==> config.mk <==
export PLATFORM = ihp-sg13g2
export DESIGN_NAME = iht_flat
export DESIGN_NICKNAME = d
export VERILOG_FILES = /design/src/rtl/ht_pkg.sv /design/src/rtl/iht_if.sv /design/src/rtl/iht_bfly.sv /design/src/rtl/iht.sv /design/src/flat_wrapper.sv
export SDC_FILE = /design/constraint.sdc
export NUM_CORES = 1
export LEC_CHECK = 0
export BUFFER_PORTS_ARGS = -buffer_cell sg13g2_buf_4
export CAP_MARGIN = 20
export CORE_MARGIN = 20
export CORE_UTILIZATION = 55
export CTS_CLUSTER_DIAMETER = 40
export DETAILED_ROUTE_END_ITERATION = 10
export PLACE_DENSITY = 0.84
export SETUP_SLACK_MARGIN = 0.2
export SYNTH_ARGS = -nofsm -noshare
export SYNTH_HDL_FRONTEND = slang
export SYNTH_SLANG_ARGS = --single-unit
==> constraint.sdc <==
create_clock -name clk -period 7.45 [get_ports clk]
set_input_delay 0.745 -clock clk [delete_from_list [all_inputs] [get_ports clk]]
set_output_delay 0.745 -clock clk [all_outputs]
set_load 0.02 [all_outputs]
==> src/rtl/ht_pkg.sv <==
// Shared definitions for the forward/inverse integer Haar (S-transform) pipelines.
// Latency: n/a (package only).
// Backpressure: n/a (package only).
package ht_pkg;

  localparam int HT_INDEX       = 8;  // vector length (power of two, >= 2)
  localparam int HT_WIDTH       = 8;  // element width, arithmetic mod 2^width
  localparam int HT_INDEX_WIDTH = 3;  // log2(HT_INDEX) == number of levels

  typedef enum logic [1:0] {
    IDLE,
    RUN,
    DONE
  } iht_state_t;

  // Arithmetic shift right by one of a two's-complement difference term.
  function automatic logic [HT_WIDTH-1:0] ht_shr1(input logic [HT_WIDTH-1:0] x);
    return {x[HT_WIDTH-1], x[HT_WIDTH-1:1]};
  endfunction

endpackage

==> src/rtl/iht_if.sv <==
// Request/result bundle for the inverse Haar engine.
// Latency: n/a (wiring only).
// Backpressure: none; start is only sampled while the engine is idle.
// Signals: start/indata (request), outdata/busy/over (result and status).
interface iht_if
  import ht_pkg::*;
#(
  parameter int index = HT_INDEX,
  parameter int width = HT_WIDTH
);

  logic             start;
  logic [width-1:0] indata  [0:index-1];
  logic [width-1:0] outdata [0:index-1];
  logic             busy;
  logic             over;

  // Requester side (testbench / upstream decoder).
  modport master (
    output start,
    output indata,
    input  outdata,
    input  busy,
    input  over
  );

  // Engine side.
  modport slave (
    input  start,
    input  indata,
    output outdata,
    output busy,
    output over
  );

endinterface

==> src/rtl/iht_bfly.sv <==
// Inverse S-transform butterfly: (sum s, difference d) -> samples (a, b).
// Latency: purely combinational.
// Backpressure: none.
// Ports: s_i, d_i in; a_o (even position), b_o (odd position) out.
module iht_bfly
  import ht_pkg::*;
#(
  parameter int width = HT_WIDTH
) (
  input  logic [width-1:0] s_i,
  input  logic [width-1:0] d_i,
  output logic [width-1:0] a_o,
  output logic [width-1:0] b_o
);

  logic [width-1:0] h;

  // Reuse the shared helper when the width matches the package default,
  // otherwise fall back to the same sign-extending shift at this width.
  generate
    if (width == HT_WIDTH) begin : g_pkg_shr
      assign h = ht_shr1(d_i);
    end else begin : g_local_shr
      assign h = {d_i[width-1], d_i[width-1:1]};
    end
  endgenerate

  assign b_o = s_i - h;
  assign a_o = d_i + b_o;

endmodule

==> src/rtl/iht.sv <==
// Inverse three-level integer Haar: iterative single-butterfly reconstruction.
// Latency: over pulses index-1 cycles after the accepting edge; next start accepted index+1 cycles apart.
// Backpressure: none; start is ignored while busy (RUN/DONE), no queuing.
// Ports: clk, rst (async, active-high); bus (iht_if.slave: start, indata, outdata, busy, over).
module iht
  import ht_pkg::*;
#(
  parameter int index       = HT_INDEX,
  parameter int width       = HT_WIDTH,
  parameter int index_width = HT_INDEX_WIDTH
) (
  input logic   clk,
  input logic   rst,
  iht_if.slave  bus
);

  localparam int CW = index_width + 1;  // holds lvl_n up to index
  localparam logic [CW-1:0]          N_FIRST = CW'(2);
  localparam logic [CW-1:0]          N_LAST  = CW'(index);
  localparam logic [index_width-1:0] ONE     = index_width'(1);

  iht_state_t             state_q;
  logic [CW-1:0]          lvl_n_q;  // current group size n
  logic [index_width-1:0] pair_q;   // pair index within the level
  logic                   busy_q;
  logic                   over_q;

  logic [width-1:0] work_q    [0:index-1];
  logic [width-1:0] scratch_q [0:index-1];
  logic [width-1:0] work_d    [0:index-1];
  logic [width-1:0] scratch_d [0:index-1];

  logic [index_width-1:0] half;
  logic [index_width-1:0] d_sel;
  logic                   last_pair;
  logic                   last_level;
  logic [width-1:0]       bf_s, bf_d, bf_a, bf_b;

  // Sums live at 0..n/2-1, differences at n/2..n-1 of the current group.
  assign half       = lvl_n_q[CW-1:1];
  assign d_sel      = half + pair_q;
  assign last_pair  = (pair_q == half - ONE);
  assign last_level = (lvl_n_q == N_LAST);

  assign bf_s = work_q[pair_q];
  assign bf_d = work_q[d_sel];

  iht_bfly #(.width(width)) u_bfly (
    .s_i (bf_s),
    .d_i (bf_d),
    .a_o (bf_a),
    .b_o (bf_b)
  );

  // The butterfly writes 2i/2i+1, which overlap still-unread difference
  // slots of work, so results collect in scratch. The final pair of a level
  // is merged combinationally so work[0..n-1] can be replaced in one edge.
  always_comb begin
    for (int k = 0; k < index; k++) begin
      scratch_d[k] = scratch_q[k];
      work_d[k]    = work_q[k];
      if (k == 2 * int'(pair_q)) begin
        scratch_d[k] = bf_a;
      end else if (k == 2 * int'(pair_q) + 1) begin
        scratch_d[k] = bf_b;
      end
      if (k < int'(lvl_n_q)) begin
        work_d[k] = scratch_d[k];
      end
    end
  end

  always_ff @(posedge clk or posedge rst) begin
    if (rst) begin
      state_q <= IDLE;
      lvl_n_q <= '0;
      pair_q  <= '0;
      busy_q  <= 1'b0;
      over_q  <= 1'b0;
      for (int k = 0; k < index; k++) begin
        work_q[k]    <= '0;
        scratch_q[k] <= '0;
      end
    end else begin
      case (state_q)
        IDLE: begin
          over_q <= 1'b0;
          if (bus.start) begin
            work_q  <= bus.indata;
            lvl_n_q <= N_FIRST;
            pair_q  <= '0;
            busy_q  <= 1'b1;
            state_q <= RUN;
          end
        end
        RUN: begin
          scratch_q <= scratch_d;
          if (last_pair) begin
            work_q <= work_d;
            pair_q <= '0;
            if (last_level) begin
              over_q  <= 1'b1;
              state_q <= DONE;
            end else begin
              lvl_n_q <= lvl_n_q << 1;
            end
          end else begin
            pair_q <= pair_q + ONE;
          end
        end
        DONE: begin
          over_q  <= 1'b0;
          busy_q  <= 1'b0;
          state_q <= IDLE;
        end
        default: begin
          over_q  <= 1'b0;
          busy_q  <= 1'b0;
          state_q <= IDLE;
        end
      endcase
    end
  end

  assign bus.outdata = work_q;
  assign bus.busy    = busy_q;
  assign bus.over    = over_q;

endmodule
==> src/flat_wrapper.sv <==
// flat-port wrapper written by rule: the top's interface ports become plain ports
module iht_flat import ht_pkg::*;
#(
  parameter int index       = HT_INDEX,
  parameter int width       = HT_WIDTH,
  parameter int index_width = HT_INDEX_WIDTH
)
  (clk, rst, bus_start, bus_indata, bus_outdata, bus_busy, bus_over);
  iht_if #(.index(index), .width(width)) bus_i ();
  input logic clk;
  input logic rst;
  input wire logic [$bits(bus_i.start)-1:0] bus_start;
  input wire logic [$bits(bus_i.indata)-1:0] bus_indata;
  output wire logic [$bits(bus_i.outdata)-1:0] bus_outdata;
  output wire logic [$bits(bus_i.busy)-1:0] bus_busy;
  output wire logic [$bits(bus_i.over)-1:0] bus_over;
  assign bus_i.start = bus_start;
  assign bus_i.indata = {>>{bus_indata}};
  assign bus_outdata = {>>{bus_i.outdata}};
  assign bus_busy = bus_i.busy;
  assign bus_over = bus_i.over;
  iht #(.index(index), .width(width), .index_width(index_width)) u_core (.clk(clk), .rst(rst), .bus(bus_i));
endmodule
Word level (Yosys, flattened, before mapping)
Cells that the tools add are included.
{ "totals": {"register_bits": 139, "inputBits": 67, "output_inout_bits": 66, "wordCells": 127} }
{ "op_classes": {"addsub": 6, "order_cmp": 10, "eq_ne": 25, "muxes": 45, "bitwise": 3, "n_reduce_logical": 17} }
{ "op_table": {"columns": ["cell", "count"], "rows": [
  ["2-to-1 mux 8 bit", 24],
  ["== test 4 x 32 -> 1 bit, first input constant", 4],
  ["2-to-1 mux 64 bit", 2],
  ["case mux 64 bit (2 select lines)", 1],
  ["== test 3 x 32 -> 1 bit, first input constant", 2],
  ["zero test 32 bit", 2],
  ["binary-select mux 8 bit (select 3 bit)", 2],
  ["AND reduction 4 bit", 9],
  ["== test 2 x 32 -> 1 bit, first input constant", 1],
  ["!= test 2 x 1 -> 1 bit, second input constant", 10],
  ["< comparator 3 x 4 -> 1 bit, first input constant", 4],
  ["2-to-1 mux 4 bit", 3],
  ["adder 8 bit", 1],
  ["greater-or-equal comparator 4 bit, second input constant", 2],
  ["< comparator 1 x 4 -> 1 bit, first input constant", 2],
  ["< comparator 2 x 4 -> 1 bit, first input constant", 2],
  ["NOT 3 -> 4 bit", 2],
  ["case mux 4 bit (2 select lines)", 1],
  ["subtractor 8 bit", 1],
  ["== test 3 bit, first input constant", 2],
  ["2-to-1 mux 2 bit", 3],
  ["2-to-1 mux 3 bit", 2],
  ["case mux 3 bit (2 select lines)", 1],
  ["AND reduction 2 bit", 3],
  ["16 further kinds", 20]
]} }

Logic depth before layout (Yosys ltp)
Gate-level depths: netlist of run 1.
{ "depth": {"word_depth": 11, "mapped_depth": 21, "ltp_nobuf": 15} }

Cells and area by module
Synthesis of run 1 repeated with hierarchy kept, for this count alone.
{ "hier_totals": {"cells_unflattened": 916, "hier_area_um2": 15922.3} }
{ "modules_own_cells": {"columns": ["mod", "n_inst", "cells_per_inst", "area_each_um2"], "rows": [
  ["iht", 1, 808, 14712.3],
  ["iht_bfly", 1, 108, 1210.1]
]} }

Worst setup path after synthesis of run 1
Ideal clock, no wire load.
{ "synth_path": {"kind": "register to register", "from": "register u_core.pair_q[1]", "to": "register u_core.work_q (netlist bit u_core.bus.outdata[13])", "setup_ns": 0.126, "arrival_time_ns": 2.547, "t_required_ns": 7.324, "slack_ns": 4.777, "stages_incl_launch_ff": 19, "n_path_buf": 3, "path_cell_list": "dfrbpq_1 buf_8 xnor2_1 mux2_1 buf_4 and4_2 nor3_1 a21oi_2 or2_1 a221oi_1 o21ai_1 buf_4 a221oi_1 xnor2_1 xnor2_1 xnor2_1 a21oi_1 a21oi_1 o21ai_1"} }
{ "synth_via": {"elab_chain_len": 11, "word_cells_on_any_way": 22} }
{ "synth_rtl": {"columns": ["item", "line_no", "rtl"], "rows": [
  ["from (decl)", "iht.sv:24", "logic [index_width-1:0] pair_q;"],
  ["from (signal assigned)", "iht.sv:108", "pair_q <= pair_q + ONE;"],
  ["adder 3 bit", "iht.sv:41", "assign d_sel = half + pair_q;"],
  ["NOT 3 -> 4 bit (not written as such)", "iht.sv:46", "assign bf_d = work_q[d_sel];"],
  ["binary-select mux 8 bit (select 3 bit)", "iht.sv:46", null],
  ["2-to-1 mux 8 bit (not written as such) (2 in series)", "iht.sv:46", null],
  ["subtractor 8 bit", "iht_bfly.sv:28", "assign b_o = s_i - h;"],
  ["adder 8 bit or 2-to-1 mux 8 bit (tied branches)", "iht_bfly.sv:29, iht.sv:64", null],
  ["2-to-1 mux 8 bit", "iht.sv:62", "if (k == 2 * int'(pair_q)) begin"],
  ["2-to-1 mux 8 bit", "iht.sv:67", "if (k < int'(lvl_n_q)) begin"],
  ["2-to-1 mux 64 bit", "iht.sv:98", "if (last_pair) begin"],
  ["case mux 64 bit (2 select lines)", "iht.sv:85", "case (state_q)"],
  ["to (signal assigned)", "iht.sv:89", "work_q <= bus.indata;"],
  ["to (signal assigned)", "iht.sv:99", "work_q <= work_d;"],
  ["to (decl)", "iht.sv:28", "logic [width-1:0] work_q [0:index-1];"]
]} }
Parallel ways exist; a longest one is shown, timed or not. The select of a mux whose other input is x is not followed.
A chain may end at the register's enable or synchronous reset.

Worst setup path in the final report of run 1
{ "layout_path": {"from": "register u_core.pair_q[0]", "to": "register u_core.work_q (netlist bit u_core.bus.outdata[45])"} }
The elaborated chain is that of the path after synthesis.

==> impl_metrics.prom, run 1 <==
# TYPE chip_impl_metric gauge
chip_impl_info{name="run_status",value="finished with violations"} 1
chip_impl_info{name="violations",value="max-fanout violations"} 1
chip_impl_metric{name="detailedPlacementHpwl",unit="um"} 32700
chip_impl_metric{name="metal3_wirelength",unit="um"} 18500
chip_impl_info{name="cts_tree",value="built"} 1
chip_impl_metric{name="syn2layout_area_growth",unit="%"} 21.3
chip_impl_metric{name="grt_use_total",unit="%"} 12.3
chip_impl_metric{name="post_cts_resize_count",unit=""} 0
chip_impl_metric{name="finalMaxSlewViolations",unit=""} 0
chip_impl_metric{name="synthDistinctLibCells",unit=""} 35
chip_impl_metric{name="cp_data_required_time",unit="ps"} 7670
chip_impl_metric{name="synthDominantCellAreaShare",unit="%"} 41.4
chip_impl_metric{name="grt_start_max_net_pins",unit=""} 17
chip_impl_metric{name="arrival",unit="ps"} 4110
chip_impl_metric{name="worst_skew_pair_latency",unit="ps"} 370
chip_impl_metric{name="layout_worst_path_cycle_share",unit="%"} 52.1
chip_impl_metric{name="boundary_pin_count",unit=""} 133
chip_impl_metric{name="setup_viol",unit=""} 0
chip_impl_metric{name="post-route-drc-count",unit=""} 0
chip_impl_info{name="synth_top_cells_by_area",value="sg13g2_dfrbpq_1 (41%), sg13g2_o21ai_1 (6.8%), sg13g2_mux2_1 (6.8%)"} 1
chip_impl_metric{name="drt.antenna.violating_nets",unit=""} 0
chip_impl_metric{name="timing.critical_path.fanout_max",unit=""} 8
chip_impl_metric{name="globalplace.congestion",unit=""} 0.520
chip_impl_metric{name="cts_buffers",unit=""} 49
chip_impl_metric{name="cap_viol_max_count",unit=""} 0
chip_impl_metric{name="synthesis.area",unit="um^2"} 16300
chip_impl_metric{name="ys_seq_elements",unit=""} 138
chip_impl_metric{name="initial_detailed_routing_violation_count",unit=""} 656
chip_impl_metric{name="finalClockSkew",unit="ps"} 6.34
chip_impl_metric{name="ctsHtreeMaxLevel",unit=""} 5
chip_impl_metric{name="ctsHoldBuffers",unit=""} 0
chip_impl_metric{name="start_util",unit="%"} 57.1
chip_impl_metric{name="syn-mean-instance-area",unit="um^2"} 15.1
chip_impl_info{name="clk_root_buffer_cell",value="sg13g2_buf_8"} 1
chip_impl_info{name="endpoint_kind",value="flip-flop"} 1
chip_impl_info{name="unrepaired_setup_endpoints_after_global_routing",value="false"} 1
chip_impl_metric{name="design.die.area",unit="um^2"} 45100
chip_impl_metric{name="clk_transition_reported_paths",unit="ps"} 20
chip_impl_metric{name="report.final.hold_viol_count",unit=""} 0
chip_impl_metric{name="fin_crit",unit="ps"} 3880
chip_impl_metric{name="avgViaCountPerCell",unit=""} 6.82
chip_impl_metric{name="grt_pass1_wl",unit="um"} 63200
chip_impl_metric{name="cts.repair_timing.setup_buffer_count",unit=""} 0
chip_impl_metric{name="fin_setup_tns",unit="ps"} 0
chip_impl_metric{name="firstDrtPassIters",unit=""} 5
chip_impl_metric{name="n_antenna_cell",unit=""} 0
chip_impl_metric{name="io_buffers",unit=""} 132
chip_impl_metric{name="design.final.nets",unit=""} 1346
chip_impl_metric{name="clock_path_buffers",unit=""} 3
chip_impl_metric{name="synthCells",unit=""} 1079
chip_impl_metric{name="grt_overflow",unit=""} 0
chip_impl_metric{name="synth_seq_area_share",unit="%"} 41.4
chip_impl_metric{name="detail_route.wl_per_cell",unit="um"} 32.5
chip_impl_metric{name="maxSlewHeadroom",unit="%"} 71.5
chip_impl_info{name="hold_path_class",value="reg -> reg"} 1
chip_impl_metric{name="wire_length_on_metal2",unit="um"} 20600
chip_impl_metric{name="yosys_warnings",unit=""} 1
chip_impl_info{name="crit_path_start_kind",value="flip-flop"} 1
chip_impl_metric{name="first_global_vias",unit=""} 8697
chip_impl_metric{name="die_w",unit="um"} 212
chip_impl_metric{name="num_vias",unit=""} 8774
chip_impl_metric{name="clock-sinks",unit=""} 138
chip_impl_metric{name="antenna_found_initial",unit=""} 0
chip_impl_info{name="cell_taking_the_most_area_after_synthesis",value="sg13g2_dfrbpq_1"} 1
chip_impl_metric{name="core_region_area",unit="um^2"} 28600
chip_impl_info{name="worstSetupPathType",value="reg -> reg"} 1
chip_impl_metric{name="fanout_violations",unit=""} 1
chip_impl_metric{name="routed-wl-metal4",unit="um"} 2670
chip_impl_metric{name="floorplan.die.height",unit="um"} 212
chip_impl_metric{name="n_tap_cell",unit=""} 0
chip_impl_metric{name="layout-drive-gt1-share",unit="%"} 14.7
chip_impl_metric{name="syn_nets",unit=""} 1146
chip_impl_metric{name="tightest_slew",unit="ps"} 715
chip_impl_metric{name="wl_final",unit="um"} 41800
chip_impl_metric{name="maximum_clock_frequency",unit="MHz"} 258
chip_impl_metric{name="core.rowCount",unit=""} 44
[per-layer routing]
metal	part of all wire (%)	track usage, %
Metal5	0.13	0
Metal4	6.4	0.768
Metal3	44	19.4
Metal2	49	30.1
[kinds of logic after synthesis]
logic type | count (synthesis) | share of synthesized area [%]
XOR/XNOR | 30 | 2.67
AO/OA/AOI/OAI | 298 | 18.0
buffers and inverters | 157 | 6.97
multiplexers | 84 | 12.1
AND/OR/NAND/NOR | 372 | 18.8
flip-flops | 138 | 41.4
[layout make-up]
| class | instances | area, um^2 |
|---|---|---|
| fill | 1332 | 8780 |
| clock buffer | 49 | 1500 |
| multi-input combinational | 784 | 8430 |
| clock inverter | 10 | 54.4 |
| sequential | 138 | 6760 |
| inverter | 69 | 376 |
| timing repair buffer | 237 | 2680 |
[worst paths after layout]
check                                    endpoint  depth (start not counted)              start  slack, ps
setup / recovery           u_core.bus.outdata[45]                         19   u_core.pair_q[0]       3570
hold / removal                    u_core.bus.busy                          1  u_core.state_q[1]        280
setup reg to reg           u_core.bus.outdata[45]                         19   u_core.pair_q[0]       3570
hold reg to reg                   u_core.bus.busy                          1  u_core.state_q[1]        280
max in group asynchronous     u_core.scratch_q[6]                          8                rst       5160
min in group asynchronous    u_core.scratch_q[57]                          2                rst        730
[Yosys cell counts]
cell / count
sg13g2_a21o_1: 29
sg13g2_buf_2: 13
sg13g2_a22oi_1: 22
sg13g2_xnor2_1: 21
sg13g2_a221oi_1: 15
sg13g2_and4_2: 1
sg13g2_or2_1: 10
sg13g2_buf_8: 3
sg13g2_or4_1: 2
sg13g2_or3_1: 2
sg13g2_nand3b_1: 4
sg13g2_inv_1: 69
sg13g2_nand2b_1: 30
sg13g2_dfrbpq_1: 138
sg13g2_buf_4: 7
sg13g2_a21oi_1: 107
sg13g2_nand3_1: 21
sg13g2_nand2_1: 120
sg13g2_nor3_2: 2
sg13g2_nor2b_1: 6
sg13g2_buf_1: 65
sg13g2_mux2_1: 61
sg13g2_nor2_2: 1
sg13g2_nor2_1: 100
sg13g2_and2_1: 28
sg13g2_and4_1: 2
sg13g2_nor4_1: 5
sg13g2_nand4_1: 4
sg13g2_xor2_1: 9
sg13g2_and3_1: 1
sg13g2_mux4_1: 23
sg13g2_o21ai_1: 123
sg13g2_a21oi_2: 2
sg13g2_nor3_1: 31
sg13g2_nand2_2: 2
[per-stage QoR]
step / setup WS (ps) / hold WS, ps / instances / utilization (%) / instance area (um^2)
floorplan: 4140 / 257 / 1079 / - / 16300
global placement: 3890 / 273 / 1228 / 63.8 / 18200
detailed placement: 3700 / 276 / 1228 / 63.8 / 18200
CTS: 3640 / 281 / 1287 / 69.3 / 19800
global route: 3350 / 302 / 1287 / 69.3 / 19800
finish: 3570 / 282 / 1287 / 69.3 / 19800
[layout by cell type (no fill, tap or decap)]
master           count
sg13g2_dfrbpq_1    138
sg13g2_buf_4       132
sg13g2_o21ai_1     123
sg13g2_nand2_1     120
sg13g2_a21oi_1     107
sg13g2_buf_1       105
sg13g2_nor2_1      100
sg13g2_inv_1        79
sg13g2_mux2_1       61
sg13g2_buf_8        33
sg13g2_nor3_1       31
sg13g2_nand2b_1     30
sg13g2_a21o_1       29
sg13g2_and2_1       28
sg13g2_mux4_1       23
sg13g2_a22oi_1      22
sg13g2_nand3_1      21
sg13g2_xnor2_1      21
sg13g2_buf_16       16
sg13g2_a221oi_1     15
sg13g2_or2_1        10
sg13g2_xor2_1        9
sg13g2_nor2b_1       6
sg13g2_nor4_1        5
sg13g2_nand3b_1      4
sg13g2_nand4_1       4
sg13g2_or3_1         2
sg13g2_nand2_2       2
sg13g2_a21oi_2       2
sg13g2_and4_1        2
sg13g2_or4_1         2
sg13g2_nor3_2        2
sg13g2_nor2_2        1
sg13g2_and4_2        1
sg13g2_and3_1        1
[flip-flops by register name, summed over array words and instances, names as in the netlist]
name / cells
u_core.bus.outdata: 64
u_core.scratch_q: 64
u_core.lvl_n_q: 3
u_core.pair_q: 3
u_core.state_q: 2
u_core.bus.busy: 1
u_core.bus.over: 1
[critical path: stages, from the launching register on]
cell and delay [ps]:
sg13g2_dfrbpq_1 220, sg13g2_buf_1 160, sg13g2_buf_1 200, sg13g2_buf_1 200, sg13g2_buf_1 260, sg13g2_mux4_1 300
sg13g2_nor2_1 70, sg13g2_a21oi_1 120, sg13g2_nor3_1 120, sg13g2_a221oi_1 110, sg13g2_or2_1 160, sg13g2_a221oi_1 170
sg13g2_o21ai_1 220, sg13g2_a221oi_1 260, sg13g2_xnor2_1 290, sg13g2_xnor2_1 150, sg13g2_xnor2_1 380, sg13g2_a21oi_1 160
sg13g2_a21oi_1 120, sg13g2_o21ai_1 70
Power of run 1 is not shown: default switching activity piles up to over one toggle a cycle in this logic, so the estimate is an artifact.
==> inputs of run 2 (changes only) <==
--- a/config.mk
+++ b/config.mk
@@ -8,7 +8,7 @@
 export BUFFER_PORTS_ARGS = -buffer_cell sg13g2_buf_4
 export CAP_MARGIN = 20
 export CORE_MARGIN = 20
-export CORE_UTILIZATION = 55
+export CORE_UTILIZATION = 53
 export CTS_CLUSTER_DIAMETER = 40
 export DETAILED_ROUTE_END_ITERATION = 10
 export PLACE_DENSITY = 0.84
==> constraint.sdc (replaced) <==
create_clock -name clk -period 3.4 [get_ports clk]
set_input_delay 0.34 -clock clk [delete_from_list [all_inputs] [get_ports clk]]
set_output_delay 0.34 -clock clk [all_outputs]
set_load 0.02 [all_outputs]
==> impl_metrics.prom, run 2 (synthesis results as in run 1) <==
# TYPE chip_impl_metric gauge
chip_impl_info{name="run_status",value="finished with violations"} 1
chip_impl_info{name="violations",value="max-fanout violations"} 1
chip_impl_metric{name="design.die.area",unit="um^2"} 46400
chip_impl_metric{name="design.final.nets",unit=""} 1370
chip_impl_metric{name="report.final.hold_viol_count",unit=""} 0
chip_impl_metric{name="cts_buffers",unit=""} 49
chip_impl_metric{name="cp.depth",unit=""} 18
chip_impl_metric{name="cp_data_required_time",unit="ps"} 3650
chip_impl_info{name="final_cell_mix",value="sg13g2_dfrbpq_1 (138), sg13g2_buf_4 (132), sg13g2_o21ai_1 (123)"} 1
chip_impl_metric{name="boundary_pin_count",unit=""} 133
chip_impl_metric{name="die_w",unit="um"} 216
chip_impl_metric{name="layout-drive-gt1-share",unit="%"} 15.6
chip_impl_metric{name="grt_overflow",unit=""} 0
chip_impl_metric{name="dp_worst_setup_slack",unit="ps"} 218
chip_impl_metric{name="finalClockSkew",unit="ps"} 11.9
chip_impl_info{name="dominant_cell_type_by_count_on_the_critical_path",value="sg13g2_mux2_1"} 1
chip_impl_info{name="unrepaired_setup_endpoints_after_global_routing",value="false"} 1
chip_impl_metric{name="grt_use_total",unit="%"} 12.1
chip_impl_metric{name="detailedPlacementHpwl",unit="um"} 33000
chip_impl_metric{name="setup_viol",unit=""} 0
chip_impl_metric{name="clock-sinks",unit=""} 138
chip_impl_info{name="endpoint_kind",value="flip-flop"} 1
chip_impl_info{name="crit_path_start_kind",value="flip-flop"} 1
chip_impl_metric{name="ctsHtreeMaxLevel",unit=""} 5
chip_impl_metric{name="grt_start_max_net_pins",unit=""} 17
chip_impl_info{name="critical_path.cell_chain",value="buf_2 > and2_1 > mux2_1 > a22oi_1 > mux2_1 > a221oi_1 > or2_1 > a221oi_1 > o21ai_1 > buf_2 > nand3_1 > mux2_1 > nor3_1 > o21ai_1 > nor3_2 > buf_8 > nand3b_1 > and4_1"} 1
chip_impl_metric{name="dpl_cell_area",unit="um^2"} 18300
chip_impl_metric{name="worstHoldPathCells",unit=""} 3
chip_impl_metric{name="stdcell_area",unit="um^2"} 20100
chip_impl_metric{name="timing.critical_path.fanout_max",unit=""} 7
chip_impl_metric{name="io_buffers",unit=""} 132
chip_impl_metric{name="n_tap_cell",unit=""} 0
chip_impl_metric{name="setup_ws_final",unit="ps"} 319
chip_impl_info{name="clk_root_buffer_cell",value="sg13g2_buf_8"} 1
chip_impl_metric{name="first_global_vias",unit=""} 8733
chip_impl_metric{name="layout_worst_path_cycle_share",unit="%"} 90.6
chip_impl_metric{name="worst_skew_pair_latency",unit="ps"} 370
chip_impl_metric{name="avgViaCountPerCell",unit=""} 7.01
chip_impl_metric{name="antenna_found_initial",unit=""} 0
chip_impl_metric{name="num_vias",unit=""} 9196
chip_impl_metric{name="fin_setup_tns",unit="ps"} 0
chip_impl_metric{name="start_util",unit="%"} 54.8
chip_impl_metric{name="num-fill-cells",unit=""} 1347
chip_impl_metric{name="initial_detailed_routing_violation_count",unit=""} 735
chip_impl_metric{name="clock_path_buffers",unit=""} 3
chip_impl_metric{name="clk_transition_reported_paths",unit="ps"} 30
chip_impl_metric{name="firstDrtPassIters",unit=""} 5
chip_impl_metric{name="worst_r2r_path_depth",unit=""} 18
chip_impl_metric{name="maximum_clock_frequency",unit="MHz"} 325
chip_impl_metric{name="detail_route.wl_per_cell",unit="um"} 33.1
chip_impl_metric{name="maxSlewHeadroom",unit="%"} 71.3
chip_impl_info{name="worstSetupPathType",value="reg -> reg"} 1
chip_impl_metric{name="internal_reg_to_reg_setup_slack",unit="ps"} 320
chip_impl_metric{name="core_region_area",unit="um^2"} 29800
chip_impl_metric{name="ctsHoldBuffers",unit=""} 0
chip_impl_metric{name="grt_pass1_wl",unit="um"} 63300
chip_impl_metric{name="fin_crit",unit="ps"} 3080
chip_impl_metric{name="arrival",unit="ps"} 3330
chip_impl_info{name="cpMaxStageDelayCell",value="sg13g2_dfrbpq_1"} 1
chip_impl_metric{name="drt.antenna.violating_nets",unit=""} 0
chip_impl_info{name="cp_top_family",value="simple AND/OR/NAND/NOR gates"} 1
chip_impl_info{name="hold_path_class",value="in -> reg"} 1
chip_impl_metric{name="globalplace.congestion",unit=""} 0.552
chip_impl_metric{name="crit_path_max_incr_delay",unit="ps"} 260
chip_impl_metric{name="cap_viol_max_count",unit=""} 0
chip_impl_metric{name="multi_input_area",unit="um^2"} 8430
chip_impl_metric{name="critical_path_buf_inv_count",unit=""} 3
chip_impl_metric{name="finish.utilization",unit="%"} 67.3
chip_impl_info{name="layout.cells.most_common",value="sg13g2_dfrbpq_1"} 1
chip_impl_metric{name="core.rowCount",unit=""} 45
chip_impl_metric{name="post-route-drc-count",unit=""} 0
chip_impl_metric{name="tightest_slew",unit="ps"} 720
chip_impl_info{name="cts_tree",value="built"} 1
chip_impl_metric{name="finalMaxSlewViolations",unit=""} 0
chip_impl_metric{name="floorplan.die.height",unit="um"} 216
chip_impl_metric{name="n_antenna_cell",unit=""} 0
chip_impl_metric{name="fanout_violations",unit=""} 1
chip_impl_metric{name="wl_final",unit="um"} 43400
chip_impl_metric{name="syn2layout_area_growth",unit="%"} 22.9
chip_impl_metric{name="sequential_cell_area",unit="um^2"} 6760
-- run 2: changes by cell type in the layout (fill, tap and decap cells not counted), sizes merged --
cell and change:
buf +24
-- run 2: layout make-up --
type	count	share of cell area, %
Clock inverter	10	0.271
Sequential cell	138	33.7
Timing Repair Buffer	261	14.6
Inverter	69	1.87
Clock buffer	49	7.50
Multi-Input combinational cell	784	42.0
-- run 2: final timing paths --
path	start	end
min in group asynchronous	rst	u_core.scratch_q[0]
worst max-delay path	u_core.pair_q[0]	u_core.bus.outdata[63]
max in group asynchronous	rst	u_core.bus.busy
worst min register to register	u_core.state_q[1]	u_core.bus.busy
worst min-delay path	bus_start	u_core.bus.busy
worst max register to register	u_core.pair_q[0]	u_core.bus.outdata[63]
-- run 2: metrics by stage --
stage          std cells  hold slack (ps)
6_report            1311              170
5_1_grt             1311              153
4_1_cts             1301              154
3_5_place_dp        1239              276
3_3_place_gp        1239              273
2_1_floorplan       1079              257
-- run 2: worst min-delay path, cell delays in order --
cell and delay, ps:
sg13g2_buf_4 60, sg13g2_a21oi_1 70, sg13g2_nor2_1 30
-- run 2: timing repair --
| action | 4_1_cts | 5_1_grt |
|---|---|---|
| gates resized for setup | 0 | 6 |
| setup endpoints to repair | 5 | 43 |
| setup buffers | 3 | 10 |
| pin swaps | 3 | 6 |
| cloned | 0 | 0 |
-- run 2: layer usage --
layer   global-route usage (%)  part of all wire (%)  wire length, um  vias up
Metal1                       -                     -                -     4321
Metal2                    28.9                    47            20200     4269
Metal3                    19.9                    45            19500      582
Metal4                   0.586                   8.3             3590       24
Metal5                  0.0533                  0.34              148        -
Power of run 2 is left out for the same reason.
==> inputs of run 3 (changes only) <==
--- a/config.mk
+++ b/config.mk
@@ -5,13 +5,14 @@
 export SDC_FILE = /design/constraint.sdc
 export NUM_CORES = 1
 export LEC_CHECK = 0
-export BUFFER_PORTS_ARGS = -buffer_cell sg13g2_buf_4
+export BUFFER_PORTS_ARGS = -buffer_cell sg13g2_buf_1
 export CAP_MARGIN = 20
 export CORE_MARGIN = 20
-export CORE_UTILIZATION = 53
+export CORE_UTILIZATION = 44
 export CTS_CLUSTER_DIAMETER = 40
+export CTS_CLUSTER_SIZE = 8
 export DETAILED_ROUTE_END_ITERATION = 10
-export PLACE_DENSITY = 0.84
+export PLACE_DENSITY = 0.73
 export SETUP_SLACK_MARGIN = 0.2
 export SYNTH_ARGS = -nofsm -noshare
 export SYNTH_HDL_FRONTEND = slang
==> impl_metrics.prom, run 3 (synthesis results as in run 1) <==
# TYPE chip_impl_metric gauge
chip_impl_info{name="cpMaxStageDelayCell",value="sg13g2_dfrbpq_1"} 1
chip_impl_metric{name="maxSlewHeadroom",unit="%"} 71.2
chip_impl_metric{name="timing.critical_path.fanout_max",unit=""} 7
chip_impl_metric{name="cp_data_required_time",unit="ps"} 3640
chip_impl_metric{name="n_tap_cell",unit=""} 0
chip_impl_metric{name="detail_route.wl_per_cell",unit="um"} 32.6
chip_impl_metric{name="crit_path_max_incr_delay",unit="ps"} 260
chip_impl_metric{name="avgViaCountPerCell",unit=""} 6.78
chip_impl_metric{name="clock-sinks",unit=""} 138
chip_impl_metric{name="clk_transition_reported_paths",unit="ps"} 30
chip_impl_metric{name="design.die.area",unit="um^2"} 54100
chip_impl_info{name="clk_root_buffer_cell",value="sg13g2_buf_8"} 1
chip_impl_metric{name="grt_start_max_net_pins",unit=""} 17
chip_impl_metric{name="design.final.nets",unit=""} 1373
chip_impl_metric{name="maximum_clock_frequency",unit="MHz"} 331
chip_impl_metric{name="first_global_vias",unit=""} 8630
chip_impl_metric{name="finalMaxSlewViolations",unit=""} 0
chip_impl_metric{name="core_region_area",unit="um^2"} 36300
chip_impl_metric{name="wl_final",unit="um"} 42900
chip_impl_metric{name="sequential_cell_area",unit="um^2"} 6760
chip_impl_info{name="crit_path_start_kind",value="flip-flop"} 1
chip_impl_metric{name="boundary_pin_count",unit=""} 133
chip_impl_metric{name="floorplan.die.height",unit="um"} 233
chip_impl_metric{name="tightest_slew",unit="ps"} 723
chip_impl_metric{name="grt_pass1_wl",unit="um"} 63800
chip_impl_metric{name="die_w",unit="um"} 233
chip_impl_info{name="cp_top_family",value="compound AO/OA/AOI/OAI gates"} 1
chip_impl_info{name="final_cell_mix",value="sg13g2_buf_1 (247), sg13g2_dfrbpq_1 (136), sg13g2_o21ai_1 (123)"} 1
chip_impl_metric{name="core.rowCount",unit=""} 50
chip_impl_metric{name="detailedPlacementHpwl",unit="um"} 34100
chip_impl_metric{name="multi_input_area",unit="um^2"} 8440
chip_impl_info{name="dominant_cell_type_by_count_on_the_critical_path",value="sg13g2_a21oi_1"} 1
chip_impl_metric{name="io_buffers",unit=""} 132
chip_impl_metric{name="cap_viol_max_count",unit=""} 0
chip_impl_metric{name="fanout_violations",unit=""} 1
chip_impl_metric{name="fin_crit",unit="ps"} 3020
chip_impl_metric{name="n_antenna_cell",unit=""} 0
chip_impl_metric{name="num-fill-cells",unit=""} 2074
chip_impl_info{name="hold_path_class",value="in -> reg"} 1
chip_impl_metric{name="start_util",unit="%"} 45.0
chip_impl_info{name="violations",value="max-fanout violations"} 1
chip_impl_metric{name="setup_viol",unit=""} 0
chip_impl_metric{name="grt_use_total",unit="%"} 10.3
chip_impl_metric{name="fin_setup_tns",unit="ps"} 0
chip_impl_metric{name="num_vias",unit=""} 8907
chip_impl_metric{name="finalClockSkew",unit="ps"} 14.7
chip_impl_metric{name="globalplace.congestion",unit=""} 0.549
chip_impl_metric{name="initial_detailed_routing_violation_count",unit=""} 622
chip_impl_metric{name="worst_skew_pair_latency",unit="ps"} 380
chip_impl_info{name="run_status",value="finished with violations"} 1
chip_impl_metric{name="layout-drive-gt1-share",unit="%"} 6.01
chip_impl_metric{name="drt.antenna.violating_nets",unit=""} 0
chip_impl_info{name="worstSetupPathType",value="reg -> reg"} 1
chip_impl_metric{name="layout_worst_path_cycle_share",unit="%"} 88.8
chip_impl_metric{name="clock_path_buffers",unit=""} 3
chip_impl_metric{name="ctsHtreeMaxLevel",unit=""} 5
chip_impl_metric{name="report.final.hold_viol_count",unit=""} 0
chip_impl_metric{name="post-route-drc-count",unit=""} 0
chip_impl_metric{name="firstDrtPassIters",unit=""} 5
chip_impl_metric{name="cts_buffers",unit=""} 49
chip_impl_metric{name="antenna_found_initial",unit=""} 0
chip_impl_metric{name="arrival",unit="ps"} 3260
chip_impl_metric{name="grt_overflow",unit=""} 0
chip_impl_metric{name="syn2layout_area_growth",unit="%"} 17.3
chip_impl_info{name="endpoint_kind",value="flip-flop"} 1
chip_impl_info{name="cts_tree",value="built"} 1
chip_impl_info{name="unrepaired_setup_endpoints_after_global_routing",value="false"} 1
chip_impl_metric{name="critical_path_buf_inv_count",unit=""} 4
chip_impl_info{name="layout.cells.most_common",value="sg13g2_buf_1"} 1
chip_impl_info{name="critical_path.cell_chain",value="xor2_1 > buf_2 > buf_1 > mux2_1 > a221oi_1 > nor3_1 > or3_1 > nor4_1 > o21ai_1 > a22oi_1 > a21o_1 > a21oi_1 > nor3_2 > buf_1 > a21oi_1 > nor3_2 > buf_8 > xor2_1 > a21oi_1"} 1
[run 3: changes by cell type in the layout (fill, tap and decap cells not counted), moves of 2 or more]
cell	before	now
sg13g2_buf_1	114	247
sg13g2_dfrbpq_2	0	2
sg13g2_buf_4	132	1
sg13g2_dfrbpq_1	138	136
[run 3: what timing repair did]
action | CTS | global route
endpoints found under the setup margin | 21 | 45
hold endpoints to repair | 0 | 0
hold buffers | 0 | 0
setup buffers | 5 | 11
gates resized for setup | 1 | 13
pin swaps | 4 | 8
[run 3: stage by stage]
step | hold slack, ps | util, % | cell area (um^2) | std cells | setup slack (ps)
after floorplan | 257 | - | 16300 | 1079 | 496
after global placement | 270 | 47.9 | 17400 | 1239 | 137
after detailed placement | 277 | 47.9 | 17400 | 1239 | 61.8
after CTS | 137 | 52.4 | 19000 | 1303 | 238
after global routing | 146 | 52.8 | 19100 | 1314 | 177
final | 174 | 52.8 | 19100 | 1314 | 380
[run 3: area by class of cell]
type | instances | share of cell area [%]
flip-flops and latches | 138 | 35.3
inverters | 69 | 1.96
repair buffers | 264 | 10.5
clock inverters | 10 | 0.284
multi-input cells | 784 | 44.1
clock buffers | 49 | 7.86
[run 3: metal layers]
layer   routed length [um]  GRT usage, %  part of all wire (%)  vias up
Metal5                  14             0                 0.033        -
Metal4                3070         0.628                   7.2        4
Metal3               19200          16.6                    45      451
Metal2               20600          25.0                    48     4132
Metal1                   -             -                     -     4320
[run 3: worst paths after layout]
path	slack, ps	to	cells past startpoint	from
max	380	u_core.scratch_q[47]	19	u_core.lvl_n_q[2]
min	170	u_core.bus.outdata[25]	3	bus_indata[25]
max reg2reg	380	u_core.scratch_q[47]	19	u_core.lvl_n_q[2]
min reg2reg	280	u_core.bus.busy	2	u_core.bus.busy
max in group asynchronous	2170	u_core.bus.outdata[61]	6	rst
min in group asynchronous	230	u_core.scratch_q[2]	2	rst
[run 3: worst register-to-register path, stage by stage (launching register included)]
cell             delay, ps
sg13g2_dfrbpq_1        260
sg13g2_xor2_1          190
sg13g2_buf_2           160
sg13g2_buf_1           130
sg13g2_mux2_1          170
sg13g2_a221oi_1        190
sg13g2_nor3_1           80
sg13g2_or3_1           190
sg13g2_nor4_1          170
sg13g2_o21ai_1         160
sg13g2_a22oi_1         130
sg13g2_a21o_1          140
sg13g2_a21oi_1         110
sg13g2_nor3_2          170
sg13g2_buf_1           130
sg13g2_a21oi_1          50
sg13g2_nor3_2          100
sg13g2_buf_8           110
sg13g2_xor2_1          150
sg13g2_a21oi_1          80
Power of run 3 is left out for the same reason.
